The PDK used here is ASAP7 with modified .lib files: the timing, capacitance and power values were changed, while the .lef, .gds and wire RC files are unchanged. All results below are for the modified .lib, and differ from what the original PDK gives.

`src/rtl/pipeline_hazard_controller.sv`:
```
// ----------------------------------------------------------------------------
// pipeline_hazard_controller
//
// Sequences the 5-stage MIPS pipeline. This block does three things:
//   * detects load-use hazards and inserts one bubble per hazard,
//   * flushes IF/ID and ID/EX when a branch/jump resolves taken in EX,
//   * runs a run / single-step / halt FSM so the debug unit can step the
//     pipeline one clock at a time.
// It also exports a cycle counter and a load-use stall counter for debug.
// ALU-to-ALU hazards are handled by the neighbouring forwarding_unit.
//
// Ports:
//   CLK100MHZ         in   system clock, rising edge
//   reset             in   asynchronous, active-high
//   start             in   pulse: leave IDLE/HALTED (ignored elsewhere)
//   step_mode         in   sampled with start: 1 = single-step, 0 = free run
//   step_req          in   pulse: advance one cycle (only in STEP_WAIT)
//   mem_read_2_3      in   ID/EX instruction is a load
//   rt_2_3            in   load destination register in ID/EX
//   rs_1_2, rt_1_2    in   source registers of the instruction in IF/ID
//   branch_taken_2_3  in   branch/jump resolved taken in EX
//   halt_4_5          in   HALT instruction present in MEM/WB
//   pc_enable         out  PC write enable
//   if_id_enable      out  IF/ID write enable
//   if_id_flush       out  IF/ID synchronous clear
//   id_ex_bubble      out  zero the ID/EX control signals
//   pipe_enable       out  global enable for ID/EX, EX/MEM, MEM/WB
//   halted            out  FSM is in HALTED
//   state             out  FSM state encoding (debug)
//   cycle_count       out  cycles the pipeline advanced (wraps)
//   stall_count       out  load-use bubbles inserted (saturates)
//
// The pipeline control outputs are combinational from the state register
// and the hazard inputs so that a hazard is acted on in the same cycle it
// is seen. Because the state register is asynchronously reset, those
// outputs fall to their idle values as soon as reset rises.
// ----------------------------------------------------------------------------
module pipeline_hazard_controller #(
  parameter int NB     = 5,
  parameter int NB_CYC = 32,
  parameter int NB_STL = 16
) (
  input  logic              CLK100MHZ,
  input  logic              reset,
  input  logic              start,
  input  logic              step_mode,
  input  logic              step_req,
  input  logic              mem_read_2_3,
  input  logic [NB-1:0]     rt_2_3,
  input  logic [NB-1:0]     rs_1_2,
  input  logic [NB-1:0]     rt_1_2,
  input  logic              branch_taken_2_3,
  input  logic              halt_4_5,
  output logic              pc_enable,
  output logic              if_id_enable,
  output logic              if_id_flush,
  output logic              id_ex_bubble,
  output logic              pipe_enable,
  output logic              halted,
  output logic [2:0]        state,
  output logic [NB_CYC-1:0] cycle_count,
  output logic [NB_STL-1:0] stall_count
);

  typedef enum logic [2:0] {
    ST_IDLE      = 3'd0,
    ST_RUN       = 3'd1,
    ST_STEP_WAIT = 3'd2,
    ST_STEP_ONE  = 3'd3,
    ST_HALTED    = 3'd4
  } state_e;

  // A load in ID/EX whose destination is read by the instruction in IF/ID.
  // Register 0 is hard-wired to zero, so a "load" into it never conflicts.
  function automatic logic f_load_use(
    input logic          mem_read,
    input logic [NB-1:0] load_rd,
    input logic [NB-1:0] src_rs,
    input logic [NB-1:0] src_rt
  );
    logic rd_nonzero;
    logic src_match;
    rd_nonzero = (load_rd != {NB{1'b0}});
    src_match  = (load_rd == src_rs) || (load_rd == src_rt);
    return mem_read && rd_nonzero && src_match;
  endfunction

  localparam logic [NB_STL-1:0] STALL_MAX = {NB_STL{1'b1}};

  state_e            state_q, state_d;
  logic [NB_CYC-1:0] cycle_q, cycle_d;
  logic [NB_STL-1:0] stall_q, stall_d;

  logic advancing_s;
  logic load_use_s;
  logic stall_apply_s;
  logic start_accept_s;

  assign advancing_s = (state_q == ST_RUN) || (state_q == ST_STEP_ONE);
  assign load_use_s  = f_load_use(mem_read_2_3, rt_2_3, rs_1_2, rt_1_2);

  // Next-state logic for the run/step/halt sequencer.
  // The chosen mode is carried by the target state itself (RUN vs
  // STEP_WAIT), which is how step_mode gets latched on the start edge.
  always_comb begin
    state_d        = state_q;
    start_accept_s = 1'b0;
    case (state_q)
      ST_IDLE, ST_HALTED: begin
        if (start) begin
          start_accept_s = 1'b1;
          state_d        = step_mode ? ST_STEP_WAIT : ST_RUN;
        end else begin
          state_d = state_q;
        end
      end
      ST_RUN: begin
        if (halt_4_5) begin
          state_d = ST_HALTED;
        end else begin
          state_d = ST_RUN;
        end
      end
      ST_STEP_WAIT: begin
        if (step_req) begin
          state_d = ST_STEP_ONE;
        end else begin
          state_d = ST_STEP_WAIT;
        end
      end
      ST_STEP_ONE: begin
        // Exactly one advancing cycle per step request.
        if (halt_4_5) begin
          state_d = ST_HALTED;
        end else begin
          state_d = ST_STEP_WAIT;
        end
      end
      default: begin
        state_d = ST_IDLE;
      end
    endcase
  end

  // Pipeline control: branch flush beats load-use stall beats normal flow.
  // A taken branch squashes the instruction that would have stalled, so
  // the load-use condition is irrelevant in that cycle.
  always_comb begin
    pipe_enable   = 1'b0;
    pc_enable     = 1'b0;
    if_id_enable  = 1'b0;
    if_id_flush   = 1'b0;
    id_ex_bubble  = 1'b0;
    stall_apply_s = 1'b0;
    if (advancing_s) begin
      pipe_enable = 1'b1;
      if (branch_taken_2_3) begin
        pc_enable    = 1'b1;
        if_id_enable = 1'b1;
        if_id_flush  = 1'b1;
        id_ex_bubble = 1'b1;
      end else if (load_use_s) begin
        // Hold PC and IF/ID for one cycle; the load then moves on to
        // EX/MEM and the hazard clears by itself.
        pc_enable     = 1'b0;
        if_id_enable  = 1'b0;
        if_id_flush   = 1'b0;
        id_ex_bubble  = 1'b1;
        stall_apply_s = 1'b1;
      end else begin
        pc_enable    = 1'b1;
        if_id_enable = 1'b1;
        if_id_flush  = 1'b0;
        id_ex_bubble = 1'b0;
      end
    end else begin
      pipe_enable   = 1'b0;
      stall_apply_s = 1'b0;
    end
  end

  // Debug counters: both clear on an accepted start, which can only occur
  // while the pipeline is not advancing, so clear and count never collide.
  always_comb begin
    cycle_d = cycle_q;
    stall_d = stall_q;
    if (start_accept_s) begin
      cycle_d = {NB_CYC{1'b0}};
      stall_d = {NB_STL{1'b0}};
    end else begin
      if (advancing_s) begin
        cycle_d = cycle_q + NB_CYC'(1);
      end else begin
        cycle_d = cycle_q;
      end
      if (stall_apply_s && (stall_q != STALL_MAX)) begin
        stall_d = stall_q + NB_STL'(1);
      end else begin
        stall_d = stall_q;
      end
    end
  end

  // State and counter registers.
  always_ff @(posedge CLK100MHZ or posedge reset) begin
    if (reset) begin
      state_q <= ST_IDLE;
      cycle_q <= {NB_CYC{1'b0}};
      stall_q <= {NB_STL{1'b0}};
    end else begin
      state_q <= state_d;
      cycle_q <= cycle_d;
      stall_q <= stall_d;
    end
  end

  assign state       = state_q;
  assign halted      = (state_q == ST_HALTED);
  assign cycle_count = cycle_q;
  assign stall_count = stall_q;

endmodule

```
`config.mk`:
```
export PLATFORM = asap7
export DESIGN_NAME = pipeline_hazard_controller
export DESIGN_NICKNAME = d
export VERILOG_FILES = /design/src/rtl/pipeline_hazard_controller.sv
export SDC_FILE = /design/constraint.sdc
export NUM_CORES = 1
export LEC_CHECK = 0
export ABC_AREA = 1
export BC_NLDM_LIB_FILES = /design/modified/asap7sc7p5t_AO_RVT_FF_nldm_211120.lib /design/modified/asap7sc7p5t_INVBUF_RVT_FF_nldm_220122.lib /design/modified/asap7sc7p5t_OA_RVT_FF_nldm_211120.lib /design/modified/asap7sc7p5t_SIMPLE_RVT_FF_nldm_211120.lib /design/modified/asap7sc7p5t_SEQ_RVT_FF_nldm_220123.lib
export BUFFER_PORTS_ARGS = -buffer_cell BUFx2_ASAP7_75t_R
export CORE_MARGIN = 1.5
export CORE_UTILIZATION = 40
export CORNER = BC
export CTS_CLUSTER_SIZE = 16
export DETAILED_ROUTE_END_ITERATION = 10
export HOLD_SLACK_MARGIN = 10.0
export SYNTH_ARGS = -nofsm -noshare
export SYNTH_HDL_FRONTEND = slang
export SYNTH_SLANG_ARGS = --single-unit
export TNS_END_PERCENT = 50
```
`constraint.sdc`:
```
# times in ps, capacitances in fF
create_clock -name CLK100MHZ -period 340 [get_ports CLK100MHZ]
set_input_delay 68 -clock CLK100MHZ [delete_from_list [all_inputs] [get_ports CLK100MHZ]]
set_output_delay 68 -clock CLK100MHZ [all_outputs]
set_load 0.5 [all_outputs]
```
`asap7_excerpts/config.mk`:
```
# Excerpt of asap7/config.mk
# The design's config.mk overrides what is set with ?=.
export DONT_USE_CELLS          = *x1p*_ASAP7* *xp*_ASAP7*
export DONT_USE_CELLS          += SDF* ICG*
export MIN_ROUTING_LAYER       ?= M2
export MIN_CLK_ROUTING_LAYER   ?= M4
export MAX_ROUTING_LAYER       ?= M7
```
`asap7_excerpts/tech.lef`:
```
# Excerpt of asap7/lef/asap7_tech_1x_201209.lef
LAYER M1
  TYPE ROUTING ;
  DIRECTION VERTICAL ;
  PITCH 0.036 ;
  WIDTH 0.018 ;
END M1
LAYER M2
  TYPE ROUTING ;
  DIRECTION HORIZONTAL ;
  WIDTH 0.018 ;
  PITCH 0.045 0.036 ;
END M2
LAYER M3
  TYPE ROUTING ;
  DIRECTION VERTICAL ;
  PITCH 0.036 ;
  WIDTH 0.018 ;
END M3
LAYER M4
  TYPE ROUTING ;
  DIRECTION HORIZONTAL ;
  PITCH 0.048 ;
  WIDTH 0.024 ;
END M4
LAYER M5
  TYPE ROUTING ;
  DIRECTION VERTICAL ;
  PITCH 0.048 ;
  WIDTH 0.024 ;
END M5
LAYER M6
  TYPE ROUTING ;
  DIRECTION HORIZONTAL ;
  PITCH 0.064 ;
  WIDTH 0.032 ;
END M6
LAYER M7
  TYPE ROUTING ;
  DIRECTION VERTICAL ;
  PITCH 0.064 ;
  WIDTH 0.032 ;
  TYPE ROUTING ;
  DIRECTION VERTICAL ;
END M7
# Excerpt of asap7/lef/asap7sc7p5t_28_R_1x_220121a.lef
SITE asap7sc7p5t
  CLASS CORE ;
  SIZE 0.054 BY 0.270 ;
END asap7sc7p5t
```
`asap7_excerpts/setRC.tcl`:
```
# Excerpt of asap7/setRC.tcl
# kohm/um and fF/um, for estimates until the routed wires are extracted.
set_layer_rc -layer M2 -resistance 4.62311E-02 -capacitance 1.84542E-01
set_layer_rc -layer M3 -resistance 3.63251E-02 -capacitance 1.53955E-01
set_layer_rc -layer M4 -resistance 2.03083E-02 -capacitance 1.89434E-01
set_layer_rc -layer M5 -resistance 1.93005E-02 -capacitance 1.71593E-01
set_layer_rc -layer M6 -resistance 1.18619E-02 -capacitance 1.76146E-01
set_layer_rc -layer M7 -resistance 1.25311E-02 -capacitance 1.47030E-01
set_wire_rc -signal -resistance 3.23151E-02 -capacitance 1.73323E-01
set_wire_rc -clock -resistance 5.13971E-02 -capacitance 1.44549E-01
```
`asap7_excerpts/modified/cells.lib`:
```
/* modified .lib (not the original values) */
/* Excerpt of the modified library that the flow read. It holds, for a selection of cell families,
   the type with the most total area after synthesis of run 1. Some cells of the worst setup path
   after synthesis of run 1 are included. Some of that path's arcs have their delay table, with only
   the index points near the path's slews and loads. Where several tables fit an arc's edges, the
   slowest sets its delay; tables that set no delay on this path are left out. Further tables are
   examples, with their first few index points only. All files have the units and conditions of the
   first. Other cells, attributes and tables are omitted. */
/* /design/modified/asap7sc7p5t_AO_RVT_FF_nldm_211120.lib (modified) */
library (asap7sc7p5t_AO_RVT_FF_nldm_211120) {
  delay_model : table_lookup;
  capacitive_load_unit (1,ff);
  leakage_power_unit : "1pW";
  time_unit : "1ps";
  voltage_unit : "1V";
  nom_voltage : 0.77;
  lu_table_template (delay_template_7x7_x1) {
    variable_1 : input_net_transition;
    variable_2 : total_output_net_capacitance;
  }
  cell (AOI21x1_ASAP7_75t_R) {
    area : 0.11664;
    leakage_power () {
      value : 69.4816;
    }
    pin (Y) {
      direction : output;
      function : "(!A1 * !B) + (!A2 * !B)";
      max_capacitance : 23.04;
      timing () {
        related_pin : "A1";
        timing_sense : negative_unate;
        timing_type : combinational;
        cell_rise (delay_template_7x7_x1) {
          index_1 ("5, 10");
          index_2 ("0.36, 0.72");
          values ( \
            "5.43101, 6.37398", \
            "6.2866, 7.33489" \
          );
        }
      }
    }
    pin (A1) {
      direction : input;
      capacitance : 0.991832;
    }
    pin (A2) {
      direction : input;
      capacitance : 0.871816;
    }
    pin (B) {
      direction : input;
      capacitance : 0.993296;
    }
  }
}
/* /design/modified/asap7sc7p5t_INVBUF_RVT_FF_nldm_220122.lib (modified) */
library (asap7sc7p5t_INVBUF_RVT_FF_nldm_211120) {
  lu_table_template (delay_template_7x7_x1) {
    variable_1 : input_net_transition;
    variable_2 : total_output_net_capacitance;
  }
  power_lut_template (power_template_7x7_x1) {
    variable_1 : input_transition_time;
    variable_2 : total_output_net_capacitance;
  }
  cell (BUFx2_ASAP7_75t_R) {
    area : 0.0729;
    leakage_power () {
      value : 71.3225;
    }
    pin (Y) {
      direction : output;
      function : "A";
      max_capacitance : 92.16;
      timing () {
        related_pin : "A";
        timing_sense : positive_unate;
        timing_type : combinational;
        cell_rise (delay_template_7x7_x1) {
          index_1 ("5, 10");
          index_2 ("1.44, 2.88");
          values ( \
            "12.9613, 15.2973", \
            "14.5188, 16.8487" \
          );
        }
      }
    }
    pin (A) {
      direction : input;
      capacitance : 0.565501;
    }
  }
  cell (INVx1_ASAP7_75t_R) {
    area : 0.04374;
    leakage_power () {
      value : 19.2436;
    }
    pin (Y) {
      direction : output;
      function : "!A";
      max_capacitance : 46.08;
      timing () {
        related_pin : "A";
        timing_sense : negative_unate;
        timing_type : combinational;
        cell_rise (delay_template_7x7_x1) {
          index_1 ("5, 10, 20");
          index_2 ("0.72, 1.44, 2.88");
          values ( \
            "5.14806, 7.10554, 10.9386", \
            "6.61307, 8.77241, 12.5882", \
            "8.68634, 11.5546, 16.0743" \
          );
        }
      }
      internal_power () {
        related_pin : "A";
        rise_power (power_template_7x7_x1) {
          index_1 ("5, 10, 20");
          index_2 ("0.72, 1.44, 2.88");
          values ( \
            "0.129575, 0.13345, 0.13663", \
            "0.124758, 0.12709, 0.129451", \
            "0.126441, 0.127352, 0.128112" \
          );
        }
      }
    }
    pin (A) {
      direction : input;
      capacitance : 0.615344;
    }
  }
}
/* /design/modified/asap7sc7p5t_OA_RVT_FF_nldm_211120.lib (modified) */
library (asap7sc7p5t_OA_RVT_FF_nldm_211120) {
  lu_table_template (delay_template_7x7_x1) {
    variable_1 : input_net_transition;
    variable_2 : total_output_net_capacitance;
  }
  cell (OA21x2_ASAP7_75t_R) {
    area : 0.10206;
    pin (Y) {
      direction : output;
      function : "(A1 * B) + (A2 * B)";
      max_capacitance : 92.16;
      timing () {
        related_pin : "A1";
        timing_sense : positive_unate;
        timing_type : combinational;
        cell_rise (delay_template_7x7_x1) {
          index_1 ("20, 40, 80");
          index_2 ("1.44, 2.88, 5.76");
          values ( \
            "16.2661, 18.3134, 21.8459", \
            "19.6223, 21.7208, 25.2954", \
            "24.0768, 26.2038, 29.7475" \
          );
        }
      }
    }
    pin (A1) {
      direction : input;
      capacitance : 0.661642;
    }
    pin (A2) {
      direction : input;
      capacitance : 0.693884;
    }
    pin (B) {
      direction : input;
      capacitance : 0.680863;
    }
  }
  cell (OAI21x1_ASAP7_75t_R) {
    area : 0.11664;
    leakage_power () {
      value : 43.9558;
    }
    pin (Y) {
      direction : output;
      function : "(!A1 * !A2) + (!B)";
      max_capacitance : 46.08;
    }
    pin (A1) {
      direction : input;
      capacitance : 1.32595;
    }
    pin (A2) {
      direction : input;
      capacitance : 1.15444;
    }
    pin (B) {
      direction : input;
      capacitance : 1.47541;
    }
  }
}
/* /design/modified/asap7sc7p5t_SIMPLE_RVT_FF_nldm_211120.lib (modified) */
library (asap7sc7p5t_SIMPLE_RVT_FF_nldm_250407) {
  lu_table_template (delay_template_7x7) {
    variable_1 : input_net_transition;
    variable_2 : total_output_net_capacitance;
  }
  power_lut_template (power_template_7x7) {
    variable_1 : input_transition_time;
    variable_2 : total_output_net_capacitance;
  }
  cell (AND3x1_ASAP7_75t_R) {
    area : 0.08748;
    cell_leakage_power : 59.9685;
    leakage_power () {
      value : 59.9685;
    }
    pin (Y) {
      direction : output;
      function : "(A * B * C)";
      max_capacitance : 46.08;
      timing () {
        related_pin : "A";
        timing_sense : positive_unate;
        timing_type : combinational;
        cell_rise (delay_template_7x7) {
          index_1 ("5, 10");
          index_2 ("0.72, 1.44");
          values ( \
            "15.8741, 18.454", \
            "17.1396, 19.7052" \
          );
        }
      }
    }
    pin (A) {
      direction : input;
      capacitance : 0.666388;
    }
    pin (B) {
      direction : input;
      capacitance : 0.624696;
    }
    pin (C) {
      direction : input;
      capacitance : 0.658325;
    }
  }
  cell (NAND2x1_ASAP7_75t_R) {
    area : 0.08748;
    pin (Y) {
      direction : output;
      function : "(!A) + (!B)";
      max_capacitance : 46.08;
      timing () {
        related_pin : "A";
        timing_sense : negative_unate;
        timing_type : combinational;
        cell_rise (delay_template_7x7) {
          index_1 ("5, 10");
          index_2 ("0.72, 1.44");
          values ( \
            "7.59984, 9.56206", \
            "9.2061, 11.18" \
          );
        }
      }
    }
    pin (A) {
      direction : input;
      capacitance : 1.20846;
    }
    pin (B) {
      direction : input;
      capacitance : 1.21022;
    }
  }
  cell (NAND3x1_ASAP7_75t_R) {
    area : 0.16038;
    cell_leakage_power : 65.4978;
    leakage_power () {
      value : 65.4978;
    }
    pin (Y) {
      direction : output;
      function : "(!A) + (!B) + (!C)";
      max_capacitance : 46.08;
    }
    pin (A) {
      direction : input;
      capacitance : 1.59116;
    }
    pin (B) {
      direction : input;
      capacitance : 1.5478;
    }
    pin (C) {
      direction : input;
      capacitance : 1.49342;
    }
  }
  cell (NOR2x1_ASAP7_75t_R) {
    area : 0.08748;
    cell_leakage_power : 20.6428;
    leakage_power () {
      value : 20.6428;
    }
    pin (Y) {
      direction : output;
      function : "(!A * !B)";
      max_capacitance : 46.08;
      internal_power () {
        related_pin : "B";
        rise_power (power_template_7x7) {
          index_1 ("5, 10, 20");
          index_2 ("0.72, 1.44, 2.88");
          values ( \
            "0.815888, 0.834743, 0.849908", \
            "0.794924, 0.810561, 0.831167", \
            "0.79122, 0.799154, 0.812295" \
          );
        }
      }
    }
    pin (A) {
      direction : input;
      capacitance : 1.02407;
    }
    pin (B) {
      direction : input;
      capacitance : 1.03794;
    }
  }
  cell (NOR3x1_ASAP7_75t_R) {
    area : 0.16038;
    pin (Y) {
      direction : output;
      function : "(!A * !B * !C)";
      max_capacitance : 46.08;
      timing () {
        related_pin : "B";
        timing_sense : negative_unate;
        timing_type : combinational;
        cell_fall (delay_template_7x7) {
          index_1 ("10, 20");
          index_2 ("0.72, 1.44, 2.88");
          values ( \
            "7.68375, 9.10252, 11.8424", \
            "9.68113, 11.3624, 14.2511" \
          );
        }
      }
    }
    pin (A) {
      direction : input;
      capacitance : 1.34912;
    }
    pin (B) {
      direction : input;
      capacitance : 1.3127;
    }
    pin (C) {
      direction : input;
      capacitance : 1.27577;
    }
  }
  cell (OR4x1_ASAP7_75t_R) {
    area : 0.10206;
    cell_leakage_power : 36.1938;
    leakage_power () {
      value : 36.1938;
    }
    pin (Y) {
      direction : output;
      function : "(A) + (B) + (C) + (D)";
      max_capacitance : 46.08;
      timing () {
        related_pin : "A";
        timing_sense : positive_unate;
        timing_type : combinational;
        cell_rise (delay_template_7x7) {
          index_1 ("5, 10, 20");
          index_2 ("0.72, 1.44, 2.88");
          values ( \
            "11.3781, 13.7274, 18.1332", \
            "13.0038, 15.3559, 19.7747", \
            "15.2448, 17.6438, 22.1002" \
          );
        }
      }
    }
    pin (A) {
      direction : input;
      capacitance : 0.637222;
    }
    pin (B) {
      direction : input;
      capacitance : 0.595236;
    }
    pin (C) {
      direction : input;
      capacitance : 0.593964;
    }
    pin (D) {
      direction : input;
      capacitance : 0.61153;
    }
  }
  cell (TIEHIx1_ASAP7_75t_R) {
    area : 0.04374;
    cell_leakage_power : 0.475665;
    leakage_power () {
      value : 0.475665;
    }
    pin (H) {
      direction : output;
      function : "1";
    }
  }
  cell (XNOR2x2_ASAP7_75t_R) {
    area : 0.16038;
    pin (Y) {
      direction : output;
      function : "(A * B) + (!A * !B)";
      max_capacitance : 92.16;
      timing () {
        related_pin : "B";
        timing_sense : negative_unate;
        timing_type : combinational;
        when : "!A";
        cell_fall (delay_template_7x7) {
          index_1 ("5, 10");
          index_2 ("1.44, 2.88");
          values ( \
            "17.4376, 19.2798", \
            "18.2897, 20.1283" \
          );
        }
      }
    }
    pin (A) {
      direction : input;
      capacitance : 1.16882;
    }
    pin (B) {
      direction : input;
      capacitance : 1.09549;
    }
  }
  cell (XOR2x2_ASAP7_75t_R) {
    area : 0.16038;
    cell_leakage_power : 80.4372;
    leakage_power () {
      value : 80.4372;
    }
    pin (Y) {
      direction : output;
      function : "(A * !B) + (!A * B)";
      max_capacitance : 92.16;
    }
    pin (A) {
      direction : input;
      capacitance : 1.07549;
    }
    pin (B) {
      direction : input;
      capacitance : 1.16828;
    }
  }
}
/* /design/modified/asap7sc7p5t_SEQ_RVT_FF_nldm_220123.lib (modified) */
library (asap7sc7p5t_SEQ_RVT_FF_nldm_220123) {
  lu_table_template (delay_template_7x7) {
    variable_1 : input_net_transition;
    variable_2 : total_output_net_capacitance;
  }
  power_lut_template (passive_power_template_7x1) {
    variable_1 : input_transition_time;
  }
  cell (DFFASRHQNx1_ASAP7_75t_R) {
    area : 0.37908;
    leakage_power () {
      value : 152.537;
    }
    pin (QN) {
      direction : output;
      function : "IQN";
      max_capacitance : 46.08;
      timing () {
        related_pin : "CLK";
        timing_sense : non_unate;
        timing_type : rising_edge;
        cell_rise (delay_template_7x7) {
          index_1 ("5, 10");
          index_2 ("0.72, 1.44");
          values ( \
            "27.3385, 29.9521", \
            "28.4597, 31.0807" \
          );
        }
      }
    }
    pin (CLK) {
      direction : input;
      capacitance : 0.417616;
      internal_power () {
        when : "(!D * !RESETN * !SETN * !QN)";
        rise_power (passive_power_template_7x1) {
          index_1 ("5, 10, 20");
          values ( \
            "0.377985, 0.372516, 0.367218" \
          );
        }
      }
    }
    pin (D) {
      direction : input;
      capacitance : 0.517446;
    }
    pin (RESETN) {
      direction : input;
      capacitance : 0.666414;
    }
    pin (SETN) {
      direction : input;
      capacitance : 0.966502;
    }
    ff (IQN,IQNN) {
      clear : "!SETN";
      clocked_on : "CLK";
      next_state : "!D";
      preset : "!RESETN";
    }
  }
}
```
Results with the modified .lib:
# Word level (Yosys, flattened, before mapping)
# Index checks and enable logic that the tools add are counted.
# word_totals
ff_bits,51
latch_bits,0
mem_bits_rw,0
rom_bits,0
in_bits,23
output_inout_bits,57
word_cells,46
n_memories,0
# op_classes
add_sub_neg,2
mul,0
div_mod_pow,0
magnitude_cmp,0
eq_ne,8
n_shift,0
mux,23
n_bitwise,0
reduce_logical,10
# op_table
cell,n
32-bit two-way mux,2
"32-bit by 1-bit adder with 32-bit output, second input constant",1
16-bit two-way mux,2
"16-bit by 1-bit adder with 16-bit output, second input constant",1
"16-bit inequality test, second input constant",1
1-bit two-way mux,14
3-bit case mux with 4 select lines,1
5-bit == test,2
3-bit two-way mux,3
"3-bit by 2-bit == test with 1-bit output, second input constant",2
5-bit nonzero test,1
2-bit nonzero test,2
"3-bit by 1-bit == test with 1-bit output, second input constant",1
"3-bit == test, second input constant",1
1-bit logical AND,3
3-bit zero test,1
1-bit logical OR,2
2-bit two-way mux,1
"2-bit inequality test, second input constant",1
2-bit OR reduction,1

# Longest topological paths before layout
# Gate-level depths: netlist of run 1.
# logic_depth
word_depth,9
mapped_depth,12
ltp_nobuf,12

# Least setup slack after synthesis of run 1
# Ideal clock, no wire load.
# synth_timing
kind,input-to-output
from,in rt_1_2[2]
to,out pc_enable
arrival_time_ps,149.6
t_required_ps,272.0
slack_ps,122.4
stages,6
n_path_buf,1
path_cell_list,XNOR2x2 > NAND2x1 > NOR3x1 > OAI21x1 > OA21x2 > BUFx2
# synth_via
elab_chain_cells,6
# synth_lines
element,line_no,text
from (decl),51,"input logic [NB-1:0] rt_1_2,"
5-bit == test,84,src_match = (load_rd == src_rs) || (load_rd == src_rt);
1-bit logical OR,84,
1-bit logical AND,85,return mem_read && rd_nonzero && src_match;
1-bit two-way mux (3 in a row),--,
to (decl),54,"output logic pc_enable,"
# Every way passes these cells.

# Worst setup path after layout of run 1
# layout_timing
from,in rt_2_3[2]
to,out id_ex_bubble
# layout_via
elab_chain_cells,6
word_cells_on_any_way,9
classes_between,eq/ne: 2; mux: 3; reduce/logical: 4
# layout_lines
element,line_no,text
from (decl),49,"input logic [NB-1:0] rt_2_3,"
5-bit == test / 5-bit nonzero test (equally long branches),"84, 83",
1-bit logical OR / 1-bit logical AND (equally long branches),"84, 85",
1-bit logical AND *,85,
1-bit two-way mux *,162,end else if (load_use_s) begin
1-bit two-way mux *,157,if (branch_taken_2_3) begin
1-bit two-way mux *,155,if (advancing_s) begin
to (decl),57,"output logic id_ex_bubble,"
# Every way passes the cells marked *; elsewhere a longest branch is shown, timed or not.

# Cells and area after synthesis of run 1, for the excerpt's cell types
# synth_cells_by_type
cell,n,area_um2
DFFASRHQNx1,51,19.333
NOR2x1,55,4.811
INVx1,77,3.368
NAND3x1,17,2.726
AOI21x1,22,2.566
NOR3x1,15,2.406
NAND2x1,26,2.274
XOR2x2,14,2.245
AND3x1,24,2.100
OAI21x1,17,1.983
OA21x2,17,1.735
XNOR2x2,8,1.283
BUFx2,8,0.583
OR4x1,2,0.204
TIEHIx1,1,0.044
other types (16),62,6.853
total,416,54.515

# Slew, load and delay along the worst setup path after synthesis of run 1
# Ideal clock, no wire load.
# synth_path_start
kind,input-to-output
input_arrival_ps,68.0
# synth_path_arcs
cell,arc,edge_in_out,input_transition_ps,load_fF,arc_delay_ps,t_out_ps
XNOR2x2,B -> Y,rise -> fall,0.0,1.17,16.2,84.2
NAND2x1,A -> Y,fall -> rise,5.6,1.27,9.3,93.5
NOR3x1,B -> Y,rise -> fall,12.4,1.31,9.4,102.9
OAI21x1,A1 -> Y,fall -> rise,11.7,5.34,17.5,120.4
OA21x2,A1 -> Y,rise -> rise,29.5,1.07,17.3,137.7
BUFx2,A -> Y,rise -> rise,6.6,0.50,11.9,149.6
# synth_path_end
arrival_time_ps,149.6
t_required_ps,272.0
slack_ps,122.4

Results with the modified .lib:
==> key figures, run 1 <==
Outcome
  • Status: complete, no violations

Yosys
  • Top cell type's share of synthesized area: a little over a third
  • Mapped Area: 54.5 um2
  • Warnings from Yosys: 1
  • Mean Syn Cell Area: between 0.1 and 0.15 um2
  • Top cells by area, synth: DFFASRHQNx1 35%, NOR2x1 8.8%, INVx1 6.2%
  • Netlist cell types: 31
  • Flops & latches, synth: 51
  • Seq/Total Area, Yosys: 35.5%
  • Area leader, netlist: DFFASRHQNx1
  • Mapped Cells: 416

Power and ir drop
  • Final Power: 0.506 mW
  • P_sw: approximately 0.19 mW
  • Seq pwr share: 35.5%
  • Max rail drop VDD: 2.52 mV
  • Comb pwr share: 38.8%
  • Total leakage power: 22.0 nW
  • Clk pwr share: 25.7%
  • Internal power: 0.315 mW
  • Switching fraction of total power: about 38%
  • Power per cell area: 7830 nW/um2

STA
  • RSZ-0062 raised after global routing: false
  • Max-slew headroom: 52.0%
  • Max-slew violation count: 0
  • FMAX: 4120 MHz
  • Worst Skew: 3.39 ps
  • Final TNS setup: 0 ps
  • Worst-Margin Slew: 154 ps
  • Final Critical Period: 243 ps
  • Final period util: a little under three quarters
  • Endpoints failing hold: 0
  • Endpoints failing setup: 0

Detailed routing
  • Drt drc: 0
  • Routed length on M4: about 110 um
  • TritonRoute pass-1 iters: 4
  • Routed len/inst: 1.68 um
  • Iteration-0 DRC Markers: 68
  • M2 Wirelength: a little over 400 um
  • Final wirelength: 1.05 mm
  • Vias per cell: roughly 5.9
  • Vias post-DR: 3693
  • ANT nets after route: 0
  • M3 wire length: between 500 and 600 um

CTS
  • H-tree lvl count: 2
  • Worst skew pair latency: 45 ps
  • Setup Buffers After CTS: 0
  • Clock Tree Buf Depth: 2
  • CTS buffer count: 5
  • Post-cts sizing count: 0
  • Clk sinks: 51
  • CTS tree: built
  • Clk slew on worst S/H paths: 20 ps
  • CTS Hold Bufs: 0
  • Root buf cell: BUFx4

Die
  • Core area: 132 um2
  • Initial core utilization: 41.4%
  • Placement row count: 42
  • Die Height: between 10 and 15 um
  • Die ar.: approximately 220 um2
  • IO Pins: 80
  • DIE WIDTH: 14.7 um

Hold path
  • Worst hold path class: register to register
  • Hold Path Depth: 1
  • Worst Hold End: stall_count[14]
  • Min-delay src: stall_count[14]

Global route
  • First-pass GRT wire length: 1.72 mm
  • Vias in the first global route: 3543
  • All-Layer GR Usage: slightly above 6%
  • Pin count of the biggest net entering global routing: 52
  • Total grt overflow: 0

Finish
  • # fillers: 750
  • Multi-input logic area: 29.5 um2
  • Antenna Cells: 0
  • Area Overhead vs Synth: 18.6%
  • Fin nets: about 570
  • Share of cells above drive strength 1: 30.6%
  • Sequential cell area: 19.3 um2

Setup path
  • CP required: 272 ps
  • R2R setup slack: 109 ps
  • Critical Path Start Type: input port
  • Reg-to-reg endpoint: stall_count[9]
  • Reg-to-Reg Start: stall_count[0]
  • FF-to-FF path depth: 10
  • Worst EP arrival: 175 ps
  • Max FO, Critical Path: 4
  • Crit path kind: input port to output pin
  • Worst Setup End Kind: output pin

Place
  • PortBufs: 79
  • Routability congestion estimate: 0.536
  • Post-DP HPWL: 829 um

Job
  • Number of max-cap violations: 0
==> state kept, by name, indices dropped and copies added, names as in the netlist <==
| name | cells |
|---|---|
| cycle_count | 32 |
| stall_count | 16 |
| state | 3 |
==> layout make-up <==
type                    instances  share of cell area [%]
multi-input cells             261                    45.6
well taps                      84                    3.79
clock inverters                 1                   0.113
tie cells                      51                    3.45
flip-flops and latches         51                    29.9
repair buffers                 82                    9.31
inverters                      90                    6.59
clock buffers                   7                    1.29
==> stage by stage <==
stage / util (%) / worst slack, ps / area (um2) / hold WS [ps] / cells
CTS: 49.1 / 96.8 / 64.6 / 28.3 / 627
finish: 49.1 / 97.3 / 64.6 / 28.0 / 627
global placement: 48.4 / 97.8 / 63.7 / 27.9 / 619
detailed placement: 48.4 / 97.0 / 63.7 / 28.1 / 619
floorplan: - / 122 / 56.7 / 27.2 / 466
global route: 49.1 / 92.3 / 64.6 / 29.5 / 627
==> worst max-delay path, stage by stage <==
cell and delay (ps):
BUFx2 15, XNOR2x2 19, NAND2x1 10, NOR3x1 9
OAI21x1 18, INVx1 8, AO21x1 14, BUFx2 14
==> synth_stat cells <==
cell type,instances
INVx5,1
NOR3x1,15
BUFx2,8
NOR2x1,55
OA21x2,17
NOR3x2,3
AO32x1,2
NAND2x1,26
AOI211x1,2
BUFx3,2
BUFx12f,2
INVx3,2
AND3x1,24
INVx1,77
NAND2x2,3
XNOR2x2,8
NOR2x2,3
XOR2x2,14
INVx6,1
DFFASRHQNx1,51
AND2x2,13
AND4x1,1
NAND3x1,17
AO21x1,15
OA211x2,2
OR4x1,2
INVx2,9
AOI21x1,22
TIEHIx1,1
OAI21x1,17
BUFx6f,1
==> power groups by stage <==
stage	logic [mW]	registers (mW)	clock network, mW
after floorplan	0.156	0.182	0
after global placement	0.198	0.184	0
after detailed placement	0.199	0.184	0
after CTS	0.199	0.179	0.134
after global routing	0.209	0.180	0.140
final	0.196	0.179	0.130
==> layout by cell type (no fill, tap or decap), drive strengths merged <==
cell type	Yosys	routed
NOR2	58	58
OR4	2	2
OA21	17	17
BUF	13	89
AND4	1	1
XNOR2	8	8
AOI21	22	22
AO21	15	15
AND2	13	13
DFFASRHQN	51	51
AO32	2	2
INV	90	91
NAND2	29	29
AOI211	2	2
NOR3	18	18
TIEHI	1	51
XOR2	14	14
OA211	2	2
OAI21	17	17
NAND3	17	17
AND3	24	24
==> kinds of logic (layout without fill, tap and decap cells) <==
group,count (synthesis),after routing,share of synthesized area (%)
AND/OR/NAND/NOR,162,162,32.1
buffers and inverters,103,180,10.4
AO/OA/AOI/OAI,77,77,15.4
flip-flops,51,51,35.5
XOR/XNOR,22,22,6.47
other,1,51,0.0802
==> how the worst max path moves through the flow <==
stage              start           end  slack (ps)  depth (start not counted)
2_1_floorplan  rt_1_2[2]     pc_enable         122                          6
3_3_place_gp   rt_2_3[2]  id_ex_bubble          98                          8
3_5_place_dp   rt_2_3[4]  id_ex_bubble          97                          8
4_1_cts        rt_2_3[4]  id_ex_bubble          97                          8
5_1_grt        rt_2_3[4]  id_ex_bubble          92                          8
6_report       rt_2_3[2]  id_ex_bubble          97                          8
==> layer usage <==
metal	GRT usage (%)	up-vias	share of wire [%]
M1	-	1491	-
M2	13.5	1993	39
M3	12.2	169	48
M4	2.83	40	10
M5	1.58	0	2.6
M6	0	0	0
M7	0	-	0
Note: power is estimated with default switching activity, not from simulation.
==> inputs of run 2 (changes only) <==
Clock period 340 ps to 255 ps, I/O delays scaled along.
Results with the modified .lib:
==> run 2 against run 1 <==
Register-to-register slack lost 66 ps. Die area is the same. Clock power grew 14%. Non-clock buffer count grew 2. Global-route usage grew 0.072 points. Sequential cell count is the same. Clock skew is essentially flat. First-iteration DRC count grew 12%. Largest cell class unchanged. Highest routed layer unchanged.
==> key figures, run 2 (same netlist as run 1, synthesis figures left out) <==
Setup path
  • CP required: just over 200 ps
  • FF-to-FF path depth: 10
  • Worst Setup End Kind: output pin
  • Worst path cell trace: INVx3, NOR2x2, AND2x2, AO21x1, BUFx2
  • Critical-path top delay cell: DFFASRHQNx1
  • CP peak stage delay: ~40 ps
  • Critical Path Start Type: register
  • Max FO, Critical Path: 14
  • Worst EP arrival: 169 ps
  • Crit path kind: register to output pin

Finish
  • # fillers: 741
  • Share of cells above drive strength 1: ~31%
  • Finished Core Util: 49.2%
  • Antenna Cells: 0
  • Max reg flops: 32
  • Commonest non-fill, non-tap cell in the layout: BUFx2
  • Most frequent cells in the layout: 79 x BUFx2, 77 x INVx1, 55 x NOR2x1
  • Fin nets: 567
  • Area Overhead vs Synth: 18.7%
  • Post-Layout Cell Count: 629

CTS
  • CTS Hold Bufs: 0
  • Post-cts sizing count: 0
  • Clk sinks: 51
  • Clock Tree Buf Depth: 2
  • Setup Buffers After CTS: 0
  • Worst skew pair latency: around 45 ps
  • CTS buffer count: 5
  • CTS tree: built
  • Root buf cell: BUFx4
  • H-tree lvl count: 2
  • Clk slew on worst S/H paths: 21 ps

Detailed routing
  • ANT nets after route: 0
  • Vias post-DR: 3683
  • Routed len/inst: roughly 1.7 um
  • Final wirelength: 1.06 mm
  • Vias per cell: between 5 and 6
  • Drt drc: 0
  • TritonRoute pass-1 iters: 3
  • Iteration-0 DRC Markers: 76

STA
  • FMAX: ~4600 MHz
  • Worst-Margin Slew: 118 ps
  • Worst Skew: 3.37 ps
  • Final Critical Period: 220 ps
  • RSZ-0062 raised after global routing: false
  • Endpoints failing setup: 0
  • Endpoints failing hold: 0
  • Final period util: 86.1%
  • Max-slew violation count: 0
  • Final WS setup: 35.4 ps
  • Max-slew headroom: 63.2%
  • Final TNS setup: 0 ps

Die
  • IO Pins: 80
  • Die Height: 14.7 um
  • Die ar.: 215 um2
  • Core area: 132 um2
  • Placement row count: 42
  • Initial core utilization: 41.4%
  • DIE WIDTH: 14.7 um

Global route
  • All-Layer GR Usage: 6.24%
  • Vias in the first global route: 3540
  • First-pass GRT wire length: 1.74 mm
  • Total grt overflow: 0
  • Pin count of the biggest net entering global routing: 52

Power and ir drop
  • Max rail drop VDD: 4.35 mV
  • Power per cell area: 10100 nW/um2
  • Final Power: 0.652 mW
  • Total leakage power: 22.1 nW

Place
  • Post-placement cell count: 621
  • Pre-CTS setup slack: 43.8 ps
  • PortBufs: between 70 and 80
  • Post-DP HPWL: 853 um
  • Routability congestion estimate: 0.531

Hold path
  • Hold Path Depth: 2
  • Worst hold path class: input port to register

Job
  • Number of max-cap violations: 0

Outcome
  • Status: complete, no violations
==> run 2: worst max-delay path, delay by kind of cell, from the launching register on <==
| family | cells | cell delay (ps) |
|---|---|---|
| DFF | 1 | 41 |
| and+or+nand+nor | 2 | 41 |
| buffers and inverters | 2 | 25 |
| AOI/OAI and AO/OA | 1 | 14 |
==> run 2: path summary, 6_finish.rpt <==
kind	end	slack (ps)	startpoint
worst max-delay path	id_ex_bubble	35	state[2]
worst min-delay path	state[2]	19	halt_4_5
worst max register to register	stall_count[9]	43	stall_count[0]
worst min register to register	stall_count[14]	28	stall_count[14]
max in group asynchronous	cycle_count[13]	184	reset
min in group asynchronous	stall_count[10]	39	reset
==> run 2: per-stage QoR <==
stage	instance area (um2)	hold WS, ps
finish	64.7	18.8
detailed placement	64.0	28.3
global route	64.7	16.2
floorplan	56.7	27.2
CTS	64.7	16.9
global placement	64.0	28.1
==> run 2: layout make-up <==
cell class | count | area (um2) | area share (%)
well taps | 84 | 2.45 | 3.78
multi-input cells | 261 | 29.5 | 45.5
clock inverters | 3 | 0.233 | 0.360
clock buffers | 5 | 0.510 | 0.788
inverters | 90 | 4.26 | 6.58
flip-flops and latches | 51 | 19.3 | 29.9
repair buffers | 84 | 6.25 | 9.66
tie cells | 51 | 2.23 | 3.45
==> run 2: metal layers <==
layer	GRT usage, %	vias up	wire length (um)
M1	-	1495	-
M2	13.6	1976	415
M3	12.0	170	493
M4	3.22	42	111
M5	1.73	0	35
M6	0	0	0
M7	0	-	0
==> run 2: power by group <==
group,internal [mW],switching (mW)
Combinational,0.119,0.146
Clock,0.0552,0.0932
Sequential,0.220,0.0192
==> inputs of run 3 (changes only) <==
Clock period 255 ps to 230 ps, I/O delays scaled along.
Results with the modified .lib:
==> run 3 against run 2 <==
First-iteration DRC count shrank 13%. Via count grew 2.4%. Combinational power grew 12%. Sequential power grew 11%. Global-route usage grew 0.092 points. Setup slack lost 18 ps. Sequential cell count is the same. Critical path depth is the same. Count of clock-buffer cells in the layout grew 2. Power grew 19%. Non-clock buffer count grew 1. Critical path type unchanged. Highest routed layer unchanged.
==> key figures, run 3 (same netlist as run 1, synthesis figures left out) <==
Finish
  • Most frequent cells in the layout: 79 x BUFx2, 77 x INVx1, 55 x NOR2x1
  • Antenna Cells: 0
  • Commonest non-fill, non-tap cell in the layout: BUFx2
  • Post-Layout Cell Count: 630
  • Fin nets: 568
  • Design area: 65.3 um2
  • Share of cells above drive strength 1: between 30% and 40%
  • Area Overhead vs Synth: 19.8%
  • Max reg flops: 32

Power and ir drop
  • Total leakage power: 22.8 nW
  • Power per cell area: 11900 nW/um2
  • Max rail drop VDD: 4.05 mV
  • Internal power: 0.490 mW
  • Comb pwr share: a little under two fifths
  • Switching fraction of total power: 36.9%
  • Seq pwr share: ~34%
  • Clk pwr share: 27.9%
  • Final Power: 0.776 mW
  • P_sw: ~0.29 mW

Detailed routing
  • TritonRoute pass-1 iters: 3
  • Iteration-0 DRC Markers: 66
  • Final wirelength: 1.08 mm
  • Routed len/inst: 1.71 um
  • Drt drc: 0
  • ANT nets after route: 0
  • Vias per cell: 5.99
  • Vias post-DR: 3773

Die
  • IO Pins: 80
  • DIE WIDTH: 14.7 um
  • Placement row count: between 40 and 50
  • Die Height: between 10 and 15 um
  • Die ar.: 215 um2
  • Core area: 132 um2
  • Initial core utilization: 41.4%

CTS
  • Worst skew pair latency: 45 ps
  • Root buf cell: BUFx4
  • CTS Hold Bufs: 0
  • CTS tree: built
  • CTS buffer count: 5
  • Clk sinks: slightly above 50
  • Post-cts sizing count: 0
  • Clock Tree Buf Depth: 2
  • Clk slew on worst S/H paths: 21 ps
  • H-tree lvl count: 2
  • Setup Buffers After CTS: 0

STA
  • Max-slew headroom: 72.6%
  • Endpoints failing hold: 0
  • Max-slew violation count: 0
  • Final TNS setup: 0 ps
  • Final Critical Period: 212 ps
  • Worst-Margin Slew: 87.6 ps
  • RSZ-0062 raised after global routing: false
  • FMAX: 4710 MHz
  • Endpoints failing setup: 0
  • Final period util: 92.2%
  • Worst Skew: 3.15 ps
  • Hold WS: ~14 ps

Place
  • Placed instance area: 64.2 um2
  • Post-DP HPWL: 869 um
  • Routability congestion estimate: 0.542
  • Post-placement cell count: 622
  • PortBufs: between 70 and 80

Hold path
  • Min-delay src: halt_4_5
  • Hold Path Depth: 2
  • Worst hold path class: input port to register
  • Worst Hold End: state[2]

Outcome
  • Status: complete, no violations

Job
  • Number of max-cap violations: 0

Setup path
  • R2R setup slack: around 27 ps
  • Critical Path Source: state[2]
  • FF-to-FF path depth: 9
  • Reg-to-reg endpoint: stall_count[6]
  • Worst Setup End Kind: output pin
  • Worst EP arrival: 166 ps
  • Critical Path Start Type: register
  • CP required: roughly 180 ps
  • Crit path kind: register to output pin
  • Reg-to-Reg Start: stall_count[0]
  • Max FO, Critical Path: 14

Global route
  • Total grt overflow: 0
  • All-Layer GR Usage: between 6 and 7%
  • Vias in the first global route: 3610
  • First-pass GRT wire length: 1.74 mm
  • Pin count of the biggest net entering global routing: 52
==> run 3: worst max path at each step <==
| stage | endpoint | slack, ps | cells past startpoint |
|---|---|---|---|
| after floorplan | stall_count[13] | 53 | 10 |
| after global placement | stall_count[15] | 25 | 8 |
| after detailed placement | stall_count[15] | 24 | 8 |
| after CTS | id_ex_bubble | 16 | 5 |
| after global routing | id_ex_bubble | 9 | 5 |
| final | id_ex_bubble | 18 | 5 |
==> run 3: cell type report <==
class,count,area [um2]
clock inverters,1,0.0729
inverters,90,4.26
repair buffers,85,6.52
flip-flops and latches,51,19.3
fillers,712,66.4
multi-input cells,261,29.5
tie cells,51,2.23
clock buffers,7,0.977
well taps,84,2.45
==> run 3: critical path, cell delays in order (launching register included) <==
cell and delay, ps:
DFFASRHQNx1 40, INVx3 12, NOR2x2 17, AND2x2 23, AO21x1 14, BUFx2 13
==> run 3: power groups by stage <==
stage                     Combinational (mW)  Sequential (mW)  Clock (mW)
final                                  0.295            0.265       0.216
after global routing                   0.313            0.266       0.230
after CTS                              0.299            0.264       0.222
after detailed placement               0.298            0.272           0
after global placement                 0.296            0.272           0
after floorplan                        0.231            0.269           0
==> run 3: routing by layer <==
metal	vias to the layer above	wire [um]	part of all wire [%]	track usage, %
M1	1497	-	-	-
M2	2075	423	39	13.7
M3	164	503	47	12.0
M4	37	115	11	3.48
M5	0	34	3.2	1.85
M6	0	0	0	0
M7	-	0	0	0
==> run 3: through the flow <==
stage	util (%)	setup WS [ps]
final	49.6	17.9
after global routing	49.6	9.22
after CTS	49.6	15.9
after detailed placement	48.8	23.8
after global placement	48.8	24.5
after floorplan	-	53.0
